`src/rtl/prog_loader.sv`:
```
// Program-memory loader: parses a framed byte stream (header, count, hi/lo word
// bytes, XOR checksum), writes words into program memory and gates the core reset.
module prog_loader #(
  parameter logic [7:0] HEADER    = 8'hA5,
  parameter int         MAX_WORDS = 32
) (
  input  logic        clk,
  input  logic        rstn,
  input  logic        in_valid,
  input  logic [7:0]  in_data,
  output logic        in_ready,
  output logic        wr_en,
  output logic [4:0]  wr_addr,
  output logic [15:0] wr_data,
  output logic        cpu_rstn,
  output logic        done,
  output logic        err
);

  typedef enum logic [2:0] {IDLE, COUNT, HI, LO, CHECK, DONE, ERR} state_t;

  state_t      state, state_nxt;
  logic [5:0]  remaining, remaining_nxt;
  logic [4:0]  idx, idx_nxt;
  logic [7:0]  acc, acc_nxt;
  logic [7:0]  hi, hi_nxt;
  logic        wr_en_nxt;
  logic [4:0]  wr_addr_nxt;
  logic [15:0] wr_data_nxt;
  logic        cpu_rstn_nxt, done_nxt, err_nxt;
  logic        accept;

  assign accept = in_valid && in_ready;

  // Byte-accept stage: all outputs are flops, so cpu_rstn never glitches
  always_ff @(posedge clk or negedge rstn) begin
    if (!rstn) begin
      state     <= IDLE;
      in_ready  <= 1'b0;
      remaining <= '0;
      idx       <= '0;
      acc       <= '0;
      hi        <= '0;
      wr_en     <= 1'b0;
      wr_addr   <= '0;
      wr_data   <= '0;
      cpu_rstn  <= 1'b0;
      done      <= 1'b0;
      err       <= 1'b0;
    end else begin
      state     <= state_nxt;
      in_ready  <= 1'b1;
      remaining <= remaining_nxt;
      idx       <= idx_nxt;
      acc       <= acc_nxt;
      hi        <= hi_nxt;
      wr_en     <= wr_en_nxt;
      wr_addr   <= wr_addr_nxt;
      wr_data   <= wr_data_nxt;
      cpu_rstn  <= cpu_rstn_nxt;
      done      <= done_nxt;
      err       <= err_nxt;
    end
  end

  always_comb begin
    state_nxt     = state;
    remaining_nxt = remaining;
    idx_nxt       = idx;
    acc_nxt       = acc;
    hi_nxt        = hi;
    wr_en_nxt     = 1'b0;
    wr_addr_nxt   = wr_addr;
    wr_data_nxt   = wr_data;
    cpu_rstn_nxt  = cpu_rstn;
    done_nxt      = done;
    err_nxt       = err;
    if (accept) begin
      case (state)
        IDLE: begin
          if (in_data == HEADER) state_nxt = COUNT;
        end
        COUNT: begin
          if (in_data == 8'd0 || int'(in_data) > MAX_WORDS) begin
            state_nxt = ERR;
            err_nxt   = 1'b1;
          end else begin
            remaining_nxt = in_data[5:0];
            idx_nxt       = '0;
            acc_nxt       = '0;
            state_nxt     = HI;
          end
        end
        HI: begin
          hi_nxt    = in_data;
          acc_nxt   = acc ^ in_data;
          state_nxt = LO;
        end
        LO: begin
          acc_nxt       = acc ^ in_data;
          wr_en_nxt     = 1'b1;
          wr_addr_nxt   = idx;
          wr_data_nxt   = {hi, in_data};
          idx_nxt       = idx + 5'd1;
          remaining_nxt = remaining - 6'd1;
          state_nxt     = (remaining == 6'd1) ? CHECK : HI;
        end
        CHECK: begin
          if (in_data == acc) begin
            state_nxt    = DONE;
            done_nxt     = 1'b1;
            cpu_rstn_nxt = 1'b1;
          end else begin
            state_nxt = ERR;
            err_nxt   = 1'b1;
          end
        end
        DONE, ERR: begin
          // A new header re-arms the loader and puts the core back into reset
          if (in_data == HEADER) begin
            state_nxt    = COUNT;
            done_nxt     = 1'b0;
            err_nxt      = 1'b0;
            cpu_rstn_nxt = 1'b0;
          end
        end
        default: state_nxt = IDLE;
      endcase
    end
  end

endmodule
```
`config.mk`:
```
export PLATFORM = ihp-sg13g2
export DESIGN_NAME = prog_loader
export DESIGN_NICKNAME = d
export VERILOG_FILES = /design/src/rtl/prog_loader.sv
export SDC_FILE = /design/constraint.sdc
export NUM_CORES = 1
export LEC_CHECK = 0
export BUFFER_PORTS_ARGS = -buffer_cell sg13g2_buf_2
export CAP_MARGIN = 20
export CORE_ASPECT_RATIO = 0.9
export CORE_MARGIN = 24
export CORE_UTILIZATION = 35
export CTS_CLUSTER_DIAMETER = 40
export DETAILED_ROUTE_END_ITERATION = 16
export GPL_TIMING_DRIVEN = 0
export HOLD_SLACK_MARGIN = 0.1
export SLEW_MARGIN = 15
export SYNTH_ARGS = -nofsm -noshare
export SYNTH_HDL_FRONTEND = slang
export SYNTH_SLANG_ARGS = --single-unit
export TNS_END_PERCENT = 30
```
`constraint.sdc`:
```
create_clock -name clk -period 1.1 [get_ports clk]
set_input_delay 0.22 -clock clk [delete_from_list [all_inputs] [get_ports clk]]
set_output_delay 0.22 -clock clk [all_outputs]
set_load 0.1 [all_outputs]
```
`ihp-sg13g2_excerpts/config.mk`:
```
# Excerpt of ihp-sg13g2/config.mk
# The design's config.mk overrides what is set with ?=.
export DONT_USE_CELLS += \
sg13g2_lgcp_1 \
sg13g2_sighold \
sg13g2_slgcp_1 \
sg13g2_dfrbp_2
export IO_PLACER_V ?= Metal2
export IO_PLACER_H ?= Metal3
export CORE_MARGIN ?= 17.5
export PLACE_DENSITY ?= 0.65
export MIN_ROUTING_LAYER    ?= Metal2
export MAX_ROUTING_LAYER    ?= Metal5
```
`ihp-sg13g2_excerpts/tech.lef`:
```
# Excerpt of ihp-sg13g2/lef/sg13g2_tech.lef
LAYER Metal1
  TYPE ROUTING ;
  DIRECTION HORIZONTAL ;
  PITCH 0.42 ;
  WIDTH 0.16 ;
END Metal1
LAYER Metal2
  TYPE ROUTING ;
  DIRECTION VERTICAL ;
  PITCH 0.48 ;
  WIDTH 0.20 ;
END Metal2
LAYER Metal3
  TYPE ROUTING ;
  DIRECTION HORIZONTAL ;
  PITCH 0.42 ;
  WIDTH 0.20 ;
END Metal3
LAYER Metal4
  TYPE ROUTING ;
  DIRECTION VERTICAL ;
  PITCH 0.48 ;
  WIDTH 0.20 ;
END Metal4
LAYER Metal5
  TYPE ROUTING ;
  DIRECTION HORIZONTAL ;
  PITCH 0.42 ;
  WIDTH 0.20 ;
END Metal5
# Excerpt of ihp-sg13g2/lef/sg13g2_stdcell.lef
SITE CoreSite
  CLASS CORE ;
  SIZE 0.48 BY 3.78 ;
END CoreSite
```
`ihp-sg13g2_excerpts/setRC.tcl`:
```
# Excerpt of ihp-sg13g2/setRC.tcl
# kohm/um and pF/um, for estimates until the routed wires are extracted.
set_layer_rc -layer Metal2 -resistance 2.53519E-03 -capacitance 1.69121E-04
set_layer_rc -layer Metal3 -resistance 1.54329E-03 -capacitance 1.82832E-04
set_layer_rc -layer Metal4 -resistance 6.31424E-04 -capacitance 1.66454E-04
set_layer_rc -layer Metal5 -resistance 6.84051E-04 -capacitance 8.57431E-05
set_wire_rc -signal -resistance 2.07259E-03 -capacitance 1.73072E-04
set_wire_rc -clock -resistance 2.48603E-03 -capacitance 1.44812E-04
```
`ihp-sg13g2_excerpts/cells.lib`:
```
/* Excerpt of the cell library that the flow read, with its values unchanged. It holds, for a
   selection of cell families, the type with the most instances after synthesis of the first run. It
   also covers part of the worst setup path after layout of the first run. Some of that path's arcs
   have their delay table, in full. Where several tables fit an arc's edges, the slowest sets its
   delay; tables that set no delay on this path are left out. Other cells, attributes and tables are
   omitted. */
/* ihp-sg13g2/lib/sg13g2_stdcell_typ_1p20V_25C.lib */
library (sg13g2_stdcell_typ_1p20V_25C) {
  delay_model : table_lookup;
  capacitive_load_unit (1,pf);
  leakage_power_unit : "1pW";
  time_unit : "1ns";
  voltage_unit : "1V";
  nom_temperature : 25;
  nom_voltage : 1.2;
  operating_conditions (sg13g2_stdcell_typ_1p20V_25C) {
    process : 1;
    temperature : 25;
    voltage : 1.2;
  }
  lu_table_template (TIMING_DELAY_7x7ds1) {
    variable_1 : input_net_transition;
    variable_2 : total_output_net_capacitance;
  }
  cell (sg13g2_a22oi_1) {
    area : 10.8486;
    pin (Y) {
      direction : "output";
      function : "!((A1*A2)+(B1*B2))";
      timing () {
        related_pin : "A2";
        timing_sense : negative_unate;
        timing_type : combinational;
        when : "(A1 * B1)";
        cell_rise (TIMING_DELAY_7x7ds1) {
          index_1 ("0.0186, 0.0966, 0.174, 0.3294, 0.6408, 1.263, 2.5074");
          index_2 ("0.001, 0.0234, 0.039, 0.0648, 0.108, 0.18, 0.3");
          values ( \
            "0.0613914, 0.19217, 0.281642, 0.430346, 0.678371, 1.09188, 1.78201", \
            "0.0914372, 0.225951, 0.315976, 0.46448, 0.713476, 1.12657, 1.81727", \
            "0.110246, 0.254308, 0.345001, 0.493732, 0.742196, 1.15669, 1.84546", \
            "0.135567, 0.304329, 0.400462, 0.552075, 0.801306, 1.21529, 1.90483", \
            "0.166234, 0.383976, 0.495571, 0.660718, 0.918833, 1.33579, 2.02576", \
            "0.19977, 0.497113, 0.636707, 0.833165, 1.12242, 1.56313, 2.26241", \
            "0.24372, 0.647254, 0.836079, 1.09066, 1.4424, 1.95054, 2.70573" \
          );
        }
      }
    }
    pin (A1) {
      direction : "input";
      capacitance : 0.00310361;
    }
    pin (A2) {
      direction : "input";
      capacitance : 0.00309569;
    }
    pin (B1) {
      direction : "input";
      capacitance : 0.00303787;
    }
    pin (B2) {
      direction : "input";
      capacitance : 0.00301539;
    }
  }
  cell (sg13g2_buf_8) {
    area : 23.5872;
    pin (X) {
      direction : "output";
      function : "A";
      timing () {
        related_pin : "A";
        timing_sense : positive_unate;
        timing_type : combinational;
        cell_fall (TIMING_DELAY_7x7ds1) {
          index_1 ("0.0186, 0.0966, 0.174, 0.3294, 0.6408, 1.263, 2.5074");
          index_2 ("0.001, 0.1872, 0.312, 0.5184, 0.864, 1.44, 2.4");
          values ( \
            "0.0630408, 0.128584, 0.164302, 0.222447, 0.319423, 0.480942, 0.749679", \
            "0.100198, 0.166951, 0.202729, 0.260967, 0.357986, 0.519298, 0.787991", \
            "0.124937, 0.193854, 0.229647, 0.287936, 0.384826, 0.546217, 0.814808", \
            "0.160674, 0.234479, 0.270332, 0.328381, 0.425315, 0.58644, 0.855168", \
            "0.209615, 0.292884, 0.329405, 0.386781, 0.483137, 0.643491, 0.912004", \
            "0.270826, 0.368124, 0.405768, 0.465241, 0.5607, 0.720198, 0.98756", \
            "0.347584, 0.465706, 0.509064, 0.569767, 0.666411, 0.82741, 1.09411" \
          );
        }
      }
    }
    pin (A) {
      direction : "input";
      capacitance : 0.00856578;
    }
  }
  cell (sg13g2_dfrbpq_1) {
    area : 48.9888;
    cell_leakage_power : 510.516;
    pin (Q) {
      direction : "output";
      function : "IQ";
    }
    pin (CLK) {
      direction : "input";
      capacitance : 0.00276968;
    }
    pin (D) {
      direction : "input";
      capacitance : 0.00141962;
    }
    pin (RESET_B) {
      direction : "input";
      capacitance : 0.00508666;
    }
    ff (IQ,IQN) {
      clear : "RESET_B'";
      clocked_on : "CLK";
      next_state : "D";
    }
  }
  cell (sg13g2_mux2_1) {
    area : 18.144;
    cell_leakage_power : 246.339;
    pin (X) {
      direction : "output";
      function : "(!S*A0)+(S*A1)";
    }
    pin (A0) {
      direction : "input";
      capacitance : 0.00278055;
    }
    pin (A1) {
      direction : "input";
      capacitance : 0.00288461;
    }
    pin (S) {
      direction : "input";
      capacitance : 0.00505031;
    }
  }
  cell (sg13g2_nor2_2) {
    area : 10.8864;
    pin (Y) {
      direction : "output";
      function : "!(A+B)";
      timing () {
        related_pin : "A";
        timing_sense : negative_unate;
        timing_type : combinational;
        cell_fall (TIMING_DELAY_7x7ds1) {
          index_1 ("0.0186, 0.0966, 0.174, 0.3294, 0.6408, 1.263, 2.5074");
          index_2 ("0.001, 0.0234, 0.039, 0.0648, 0.108, 0.18, 0.3");
          values ( \
            "0.0236448, 0.0508169, 0.0683908, 0.097183, 0.145152, 0.224997, 0.357875", \
            "0.0488899, 0.091966, 0.11369, 0.145627, 0.195128, 0.275196, 0.407952", \
            "0.0630889, 0.119788, 0.147083, 0.184969, 0.24015, 0.323685, 0.457255", \
            "0.0821447, 0.160538, 0.196736, 0.246165, 0.313683, 0.409898, 0.552432", \
            "0.107761, 0.21851, 0.269656, 0.336558, 0.427792, 0.549322, 0.718819", \
            "0.140389, 0.295625, 0.369342, 0.466302, 0.592059, 0.759088, 0.979223", \
            "0.180284, 0.392225, 0.497334, 0.637543, 0.821696, 1.05597, 1.36156" \
          );
        }
      }
    }
    pin (A) {
      direction : "input";
      capacitance : 0.00580332;
    }
    pin (B) {
      direction : "input";
      capacitance : 0.00560432;
    }
  }
  cell (sg13g2_o21ai_1) {
    area : 9.072;
    cell_leakage_power : 126.64;
    pin (Y) {
      direction : "output";
      function : "!((A1+A2)*B1)";
    }
    pin (A1) {
      direction : "input";
      capacitance : 0.00337155;
    }
    pin (A2) {
      direction : "input";
      capacitance : 0.0033406;
    }
    pin (B1) {
      direction : "input";
      capacitance : 0.00320963;
    }
  }
}
```
## Cells and area after synthesis of the first run, for the excerpt's cell types

Instances and area:

| library cell | number | area of all instances (µm²) |
|---|---|---|
| dfrbpq_1 | 55 | 2694.4 |
| mux2_1 | 31 | 562.5 |
| o21ai_1 | 25 | 226.8 |
| a22oi_1 | 6 | 65.1 |
| buf_8 | 5 | 117.9 |
| nor2_2 | 4 | 43.5 |
| other types (28) | 157 | 1547.7 |
| total | 283 | 5257.9 |

## Cell delays on the worst setup path of the routed design of the first run

Loads are pin plus wire capacitance. Wire resistance can move a delay away from a plain table lookup.

| start of the path | value |
|---|---|
| path type | reg-to-reg |
| launch clock arrival | 0.2285 ns |

Arc by arc:

| library cell | timing arc | edges | input wire delay (ns) | slew at the input (ns) | fanout | load capacitance (pF) | arc delay (ns) | output arrival (ns) |
|---|---|---|---|---|---|---|---|---|
| dfrbpq_2 | CLK->Q | rise->fall | 0.0000 | 0.0492 | 2 | 0.0221 | 0.2101 | 0.4386 |
| buf_8 | A->X | fall->fall | 0.0002 | 0.0464 | 2 | 0.0122 | 0.0802 | 0.5190 |
| nor3_2 | A->Y | fall->rise | 0.0001 | 0.0211 | 2 | 0.0202 | 0.1562 | 0.6753 |
| buf_8 | A->X | rise->rise | 0.0005 | 0.1564 | 7 | 0.0348 | 0.1262 | 0.8020 |
| and4_1 | B->X | rise->rise | 0.0009 | 0.0359 | 1 | 0.0101 | 0.1678 | 0.9708 |
| buf_8 | A->X | rise->rise | 0.0001 | 0.0642 | 5 | 0.0316 | 0.0899 | 1.0608 |
| nor2_2 | A->Y | rise->fall | 0.0002 | 0.0302 | 7 | 0.0365 | 0.0719 | 1.1328 |
| a22oi_1 | A2->Y | fall->rise | 0.0006 | 0.0661 | 1 | 0.0059 | 0.1086 | 1.2421 |

| end of the path | value |
|---|---|
| arrival | 1.2422 ns |
| data required time | 1.2030 ns |
| slack | -0.0392 ns |

==> impl_metrics.yaml, run 1 <==
detailed_routing:
  wl_metal4_um: 250
  routedWlPerCell_um: 28.1
  vias: 2415
  firstDrtPassIters: 4
  wirelength_metal2_um: 5280
  first_iter_violations: 149
  drc_errors: 0
  viasPerCell: 6.34
  drt-total-wl_um: 10700
  ant_nets: 0
  wl_metal3_um: 5170
status:
  violations: "negative setup slack"
  status: "finished with violations"
synth:
  synth_nets: 294
  ys.flop_type: "dfrbpq_1"
  ys_ff_latch: 55
  synth_area_um2: 5260
  yosysWarnings: 1
  synth.distinct_cells: 34
  seq_area_frac_synth_pct: 51.2
  netlist_instances: 283
  syn_avg_cell_area_um2: 18.6
final_layout:
  fin_nets: 387
  n_antenna_cell: 0
  final_cell_mix: "dfrbpq_1 (51), buf_2 (40), buf_1 (40), mux2_1 (31), o21ai_1 (25)"
  syn_to_final_growth_pct: 23.2
  drive_gt1_share_pct: 24.7
  final_common_cell: "dfrbpq_1"
  design_area_um2: 6480
  finish.utilization_pct: 44.2
power:
  finalPower_w: 0.00874
  p_int_w: 0.00546
  seq_power_share_pct: 47.7
  ir_worst_vdd_uv: 13700
  powerDensity_nw_per_um2: 1350
  p_comb_share_pct: 43.0
  total_leakage_power_nw: 554
  clockPowerShare_pct: 9.4
  power.switching_w: 0.00329
  switching_share_pct: 37.6
timing:
  fin_ws_ps: -39.2
  hold_violations: 0
  slew_headroom_pct: 89.0
  fin_crit_ps: 1140
  setup_viol: 8
  maxSlewViolCount: 0
  finalCritPeriodShare_pct: 104
  rsz0062_at_grt: "true"
  holdWs_ps: 175
  fin_skew_ps: 11.4
  fmax_mhz: 878
  drv_fanout: 0
  worst_pin_slew_ps: 276
floorplan:
  coreArea_um2: 14600
  rows: 30
  io_pins: 37
  dieArea_um2: 29100
  fp.dieW_um: 177
  start_util_pct: 35.9
  die_h_um: 164
  well_tap_count: 0
cts:
  clock-sinks: 55
  cts_root_buf: "buf_4"
  cts_made_buffers: 9
  clk_path_buf_depth: 2
  clkTransAtPathRegs_ps: 60
  holdBufCountCts: 0
  clk_latency_ps: 240
  cts_tree: "done"
  htree_levels: 3
place:
  gp_congestion: 0.514
  port_buffers: 33
  hpwlAfterDp_um: 7570
  postPlaceCellArea_um2: 5720
global_routing:
  grtUsageTotal_pct: 4.97
  grt_max_degree: 9
  grt_overflow: 0
  grt_pass1_vias: 2412
  grt_first_pass_wirelength_um: 16200
  antenna_found_initial: 0
critical_path:
  end_kind: "register"
  arrival_ps: 1240
  r2r_start: "state[1]"
  cp_max_fo: 7
  worstSetupStartpoint: "state[1]"
  criticalPathCategory: "reg2reg"
  critPathLaunchType: "register"
  required_ps: 1200
worst_hold_path:
  min_path_type: "in2reg"
  hp-start: "in_data[7]"
job:
  maxCapViolCount: 0
## per-stage QoR
step	TNS, ps	worst slack, ps	std cells
2_1_floorplan	-625	-78.4	283
3_3_place_gp	-12030	-216	316
3_5_place_dp	-20070	-615	338
4_1_cts	-98.4	-24.3	370
5_1_grt	-1980	-94.6	381
6_report	-111	-39.2	381
## critical path: stages, from the launching register on
cell      delay [ps]
dfrbpq_2         210
buf_8             80
nor3_2           160
buf_8            130
and4_1           170
buf_8             90
nor2_2            70
a22oi_1          110
## power by group through the flow
stage,clock network (W),logic (W),registers [W]
after floorplan,0,0.00126,0.00550
after global placement,0,0.00325,0.00418
after detailed placement,0,0.00335,0.00421
after CTS,0.000841,0.00362,0.00417
after global routing,0.000922,0.00399,0.00426
final,0.000820,0.00376,0.00417
## cell type report
type                            count  area, µm²
Buffer                             13        238
Clock buffer                       15        174
Clock inverter                      1       5.44
Fill cell                         868       8170
Inverter                           20        111
Multi-Input combinational cell    193       2280
Sequential cell                    55       2700
Tie cell                            1       7.26
Timing Repair Buffer               83        963
## metal layers
metal | share of wire [%] | track usage, %
Metal5 | 0 | 0
Metal4 | 2.3 | 0
Metal2 | 49 | 11.6
Metal3 | 48 | 8.57
## cells in the mapped netlist (6+ instances only)
cell type	count	area, µm²
a22oi_1	6	65.1
dfrbpq_1	55	2690
a221oi_1	11	160
o21ai_1	25	227
nor2b_1	10	90.7
nor2_1	9	65.3
nand3_1	9	81.6
mux2_1	31	562
inv_1	20	109
a21oi_1	6	54.4
nand2_1	20	145
xor2_1	9	131
nor3_1	17	154
## state kept, by name (all words and copies together) (netlist names)
name       count
acc            8
done           1
err            1
hi             8
idx            5
in_ready       1
remaining      6
state          3
wr_addr        5
wr_data       16
wr_en          1
## worst paths after layout
path	endpoint	slack, ps	depth (start not counted)
hold reg to reg	wr_addr[0]	320	1
hold / removal	wr_data[7]	180	2
min in group asynchronous	err	560	3
max in group asynchronous	wr_data[11]	230	4
setup / recovery	remaining[2]	-40	7
setup reg to reg	remaining[2]	-40	7
## timing repair
action                                  in CTS  in global routing
gates resized for setup                     38                 10
setup buffers                               16                 14
endpoints found under the setup margin      54                 49
pin swaps                                   15                 15
## logic make-up (layout without fill, tap and decap cells)
group / Yosys count / count (layout) / synth area share, %
AND/OR/NAND/NOR: 99 / 99 / 18.0
flip-flops: 55 / 55 / 51.2
multiplexers: 31 / 31 / 10.7
other: 1 / 1 / 0.138
AO/OA/AOI/OAI: 53 / 53 / 10.8
XOR/XNOR: 10 / 10 / 2.76
buffers and inverters: 34 / 132 / 6.28
No activity file was read; power rests on OpenSTA's default activity.
==> run 2, diff against run 1 <==
clock period = 1.05 ns   (was 1.1 ns; I/O delays follow)
==> run 2 against run 1 <==
Compared with the run above: the flow still finishes with violations (negative setup slack); critical path depth rose by 1; sequential share of layout area down 0.32 points; worst hold slack lost 2.0 ps; register-to-register slack worse by 30 ps; first-iteration DRC count is 19% higher; wire length increased by 4.3%; total power is 6.1% higher; die area unchanged; flip-flop and latch count unchanged; combinational power rose by 7.4%; critical endpoint is now remaining[3]; non-clock buffer count down 1.
==> impl_metrics.yaml, run 2 (synthesized netlist as in run 1, its figures left out) <==
critical_path:
  r2r_start: "state[0]"
  end_kind: "register"
  required_ps: 1160
  cp_max_fo: 8
  worstSetupStartpoint: "in_data[5]"
  arrival_ps: 1240
  criticalPathCategory: "in2reg"
  critPathLaunchType: "input pin"
final_layout:
  drive_gt1_share_pct: 25.8
  reg_top3: "wr_data: 16 flops, acc: 8 flops, hi: 8 flops"
  fin_nets: 386
  syn_to_final_growth_pct: 24.1
  final_common_cell: "dfrbpq_1"
  finish.utilization_pct: 44.6
  regMostFlops: "wr_data"
  n_antenna_cell: 0
  instances_no_fill: 380
  final_cell_mix: "dfrbpq_1 (51), buf_2 (40), buf_1 (35), mux2_1 (31), o21ai_1 (25)"
  design_area_um2: 6530
  largest_reg_flops: 16
cts:
  clock-sinks: 55
  cts_tree: "done"
  holdBufCountCts: 0
  clkTransAtPathRegs_ps: 50
  clk_latency_ps: 240
  clk_path_buf_depth: 2
  cts_root_buf: "buf_4"
  htree_levels: 3
  cts_made_buffers: 9
detailed_routing:
  viasPerCell: 6.45
  routedWlPerCell_um: 29.4
  firstDrtPassIters: 4
  wirelength_metal2_um: 5500
  ant_nets: 0
  wl_metal4_um: 484
  vias: 2450
  drt-total-wl_um: 11200
  first_iter_violations: 178
  wl_metal3_um: 5170
  drc_errors: 0
global_routing:
  grtUsageTotal_pct: 5.17
  grt_max_degree: 9
  antenna_found_initial: 0
  grt_pass1_vias: 2499
  grt_first_pass_wirelength_um: 16900
  grt_overflow: 0
floorplan:
  start_util_pct: 35.9
  coreArea_um2: 14600
  fp.dieW_um: 177
  io_pins: 37
  rows: 30
  die_h_um: 164
  dieArea_um2: 29100
  well_tap_count: 0
timing:
  slew_headroom_pct: 90.0
  rsz0062_at_grt: "true"
  hold_violations: 0
  maxSlewViolCount: 0
  fin_ws_ps: -73.2
  drv_fanout: 0
  worst_pin_slew_ps: 250
  fmax_mhz: 890
  setup_viol: 45
  fin_crit_ps: 1120
  fin_skew_ps: 17.4
  finalCritPeriodShare_pct: 107
place:
  hpwlAfterDp_um: 7840
  port_buffers: 33
  dpl_worst_slack_ps: -606
  postPlaceCellArea_um2: 5730
  gp_congestion: 0.506
  placed_cells: 339
power:
  ir_worst_vdd_uv: 11100
  powerDensity_nw_per_um2: 1420
  total_leakage_power_nw: 556
status:
  status: "finished with violations"
  violations: "negative setup slack"
worst_hold_path:
  hp-start: "in_data[7]"
  min_path_type: "in2reg"
job:
  maxCapViolCount: 0
run 2: cell types whose count changed in the layout (fill, tap and decap cells not counted):
cell,before,now
and2_1,3,4
nor2_2,5,6
buf_1,40,35
and2_2,1,0
buf_8,13,16
buf_4,13,14
nor2_1,8,7
run 2: worst max-delay path, stage by stage:
cell and delay [ps]:
buf_2 80, buf_1 180, nor3_1 200, nand2b_1 110, and4_1 120, buf_8 80, nor2_2 150, a22oi_1 110
run 2: per-stage QoR:
| step | total power (W) | hold WS [ps] | TNS [ps] |
|---|---|---|---|
| floorplan | 0.00709 | 293 | -1430 |
| global placement | 0.00778 | 295 | -14400 |
| detailed placement | 0.00793 | 301 | -24440 |
| CTS | 0.00917 | 160 | -1770 |
| global route | 0.00972 | 153 | -5050 |
| finish | 0.00928 | 173 | -2340 |
run 2: final cells by class:
cell class	count	area, µm²
plain buffers	12	192
clock buffers	15	174
clock inverters	1	5.44
fillers	848	8120
inverters	20	111
multi-input cells	193	2280
flip-flops and latches	55	2700
tie cells	1	7.26
repair buffers	83	1060
run 2: worst paths after layout:
check,slack (ps),cells after the start,to
max,-70,8,remaining[3]
min,170,2,wr_data[7]
max reg2reg,-70,7,wr_data[5]
min reg2reg,320,1,wr_data[14]
max in group asynchronous,90,5,wr_addr[3]
min in group asynchronous,320,2,wr_data[1]
run 2: per-layer routing:
layer | global-route usage (%) | share of wire, %
Metal3 | 8.62 | 46
Metal4 | 0 | 4.3
Metal2 | 12.5 | 49
Metal5 | 0 | 0
run 2: report_power, final:
group	switching, W	internal, W	total [W]
Clock	0.000478	0.000384	0.000862
Combinational	0.00259	0.00145	0.00404
Sequential	0.000413	0.00396	0.00438
Total	0.00348	0.00579	0.00928
run 2: timing repair:
item / in CTS / in global routing
setup endpoints to repair: 54 / 61
cloned: 0 / 0
pin swaps: 12 / 15
resized for setup: 46 / 12
setup buffers: 18 / 12
==> run 3, diff against run 2 <==
CTS_BUF_LIST = sg13g2_buf_4 sg13g2_buf_8   (was default)
RECOVER_POWER = 100   (was default)
==> run 3 against run 2 <==
Compared with the run above: the run still ends with negative setup slack unresolved; critical path type is now reg2reg; design area down 1.5%; register-to-register slack about the same; wire length down 0.82%; clock-buffer cell count down 6; critical path depth down 1; first-iteration DRC count up 24%; clock power down 4.8%; global-route usage about the same; utilization down 0.67 points; via count up 0.86%; non-clock buffer count unchanged; setup slack worse by 1.2 ps.
==> impl_metrics.yaml, run 3 (synthesized netlist as in run 1, its figures left out) <==
status:
  status: "finished with violations"
  violations: "negative setup slack"
power:
  total_leakage_power_nw: 558
  powerDensity_nw_per_um2: 1420
  ir_worst_vdd_uv: 11300
  finalPower_w: 0.00910
critical_path:
  worstSetupStartpoint: "state[1]"
  critPathTopFamily: "buffers and inverters"
  rrSetupSlack_ps: -70
  critPathLaunchType: "register"
  reg2reg_to: "state[2]"
  crit_chain: "buf_8 > nor3_2 > buf_8 > nand4_1 > buf_4 > a21o_1 > o21ai_1"
  crit_path_top_delay_cell: "dfrbpq_2"
  path_depth: 7
  required_ps: 1160
  path_buf_inv: 3
  r2r_cells: 7
  r2r_start: "state[1]"
  cpPeakStageDelay_ps: 210
  criticalPathCategory: "reg2reg"
  arrival_ps: 1240
  cp_common_cell: "buf_8"
  cp_max_fo: 8
  end_kind: "register"
final_layout:
  finish.utilization_pct: 43.9
  regMostFlops: "wr_data"
  syn_to_final_growth_pct: 22.3
  n_antenna_cell: 0
  reg_top3: "wr_data: 16 flops, acc: 8 flops, hi: 8 flops"
  largest_reg_flops: 16
  n_fill_cell: 858
  design_area_um2: 6430
  drive_gt1_share_pct: 25.3
  final_common_cell: "dfrbpq_1"
  final_cell_mix: "dfrbpq_1 (51), buf_2 (41), mux2_1 (31), buf_1 (31), inv_1 (26)"
  multi_input_comb_area_um2: 2280
  fin_nets: 386
  seqCellArea_um2: 2700
place:
  postPlaceCellArea_um2: 5730
  gp_congestion: 0.506
  port_buffers: 33
  hpwlAfterDp_um: 7840
floorplan:
  dieArea_um2: 29100
  fp.dieW_um: 177
  coreArea_um2: 14600
  well_tap_count: 0
  start_util_pct: 35.9
  rows: 30
  io_pins: 37
  die_h_um: 164
cts:
  clkTransAtPathRegs_ps: 60
  clk_path_buf_depth: 2
  cts_tree: "done"
  clk_latency_ps: 240
  clock-sinks: 55
  cts_root_buf: "buf_4"
  htree_levels: 3
  cts_made_buffers: 9
detailed_routing:
  viasPerCell: 6.50
  vias: 2471
  drt-total-wl_um: 11100
  ant_nets: 0
  first_iter_violations: 221
  drc_errors: 0
  firstDrtPassIters: 4
  routedWlPerCell_um: 29.1
timing:
  fmax_mhz: 889
  maxSlewViolCount: 0
  tns_ps: -1560
  rsz0062_at_grt: "true"
  setup_viol: 41
  holdWs_ps: 175
  fin_skew_ps: 17.7
  finalCritPeriodShare_pct: 107
  slew_headroom_pct: 90.1
  hold_violations: 0
  fin_crit_ps: 1120
  fin_ws_ps: -74.4
  worst_pin_slew_ps: 247
  drv_fanout: 0
worst_hold_path:
  hold_path_depth: 2
  whs_endpoint: "wr_data[7]"
  hp-start: "in_data[7]"
  min_path_type: "in2reg"
global_routing:
  grtUsageTotal_pct: 5.21
  grt_first_pass_wirelength_um: 17000
  grt_max_degree: 9
  grt_overflow: 0
  grt_pass1_vias: 2507
  antenna_found_initial: 0
job:
  maxCapViolCount: 0
## run 3: cell types whose count changed in the layout (fill, tap and decap cells not counted), sizes merged
cell,change
buf,-6
inv,+6
## run 3: layer usage
metal,up-vias,global-route usage [%],wire length (µm)
Metal5,-,0,0
Metal4,0,0,369
Metal1,1241,-,-
Metal2,1163,12.6,5530
Metal3,67,8.66,5160
## run 3: cell type report
type	instances	share of cell area, %
Buffer	12	2.99
Clock inverter	7	0.593
Sequential cell	55	42.0
Tie cell	1	0.113
Timing Repair Buffer	83	15.0
Inverter	20	1.78
Clock buffer	9	2.03
Multi-Input combinational cell	193	35.4
## run 3: how the worst max path moves through the flow
stage                             to  slack [ps]
after floorplan                hi[5]        -130
after global placement         hi[5]        -270
after detailed placement  wr_data[5]        -610
after CTS                     idx[2]         -60
after global routing        state[2]        -140
final                       state[2]         -70
## run 3: where the power goes
part           total (W)  internal (W)  switching [W]
logic            0.00390       0.00133        0.00257
registers        0.00438       0.00396       0.000421
clock network   0.000821      0.000338       0.000483
## run 3: worst reg2reg max path, delay by kind of cell, from the launching register on
kind                   cells  stage delay [ps]
buffers and inverters      3              330
and+or+nand+nor            2              260
DFF                        1              210
AOI/OAI and AO/OA          2              190
## run 3: repair_timing
| item | in CTS | in global routing |
|---|---|---|
| gates resized for setup | 46 | 11 |
| hold buffers | 0 | 0 |
| setup buffers | 19 | 13 |
| pin swaps | 12 | 15 |
| endpoints found under the setup margin | 54 | 61 |
## run 3: stage by stage
stage	worst slack, ps	std cells
finish	-74.4	380
detailed placement	-606	339
global route	-141	380
floorplan	-128	283
global placement	-268	316
CTS	-57.9	373
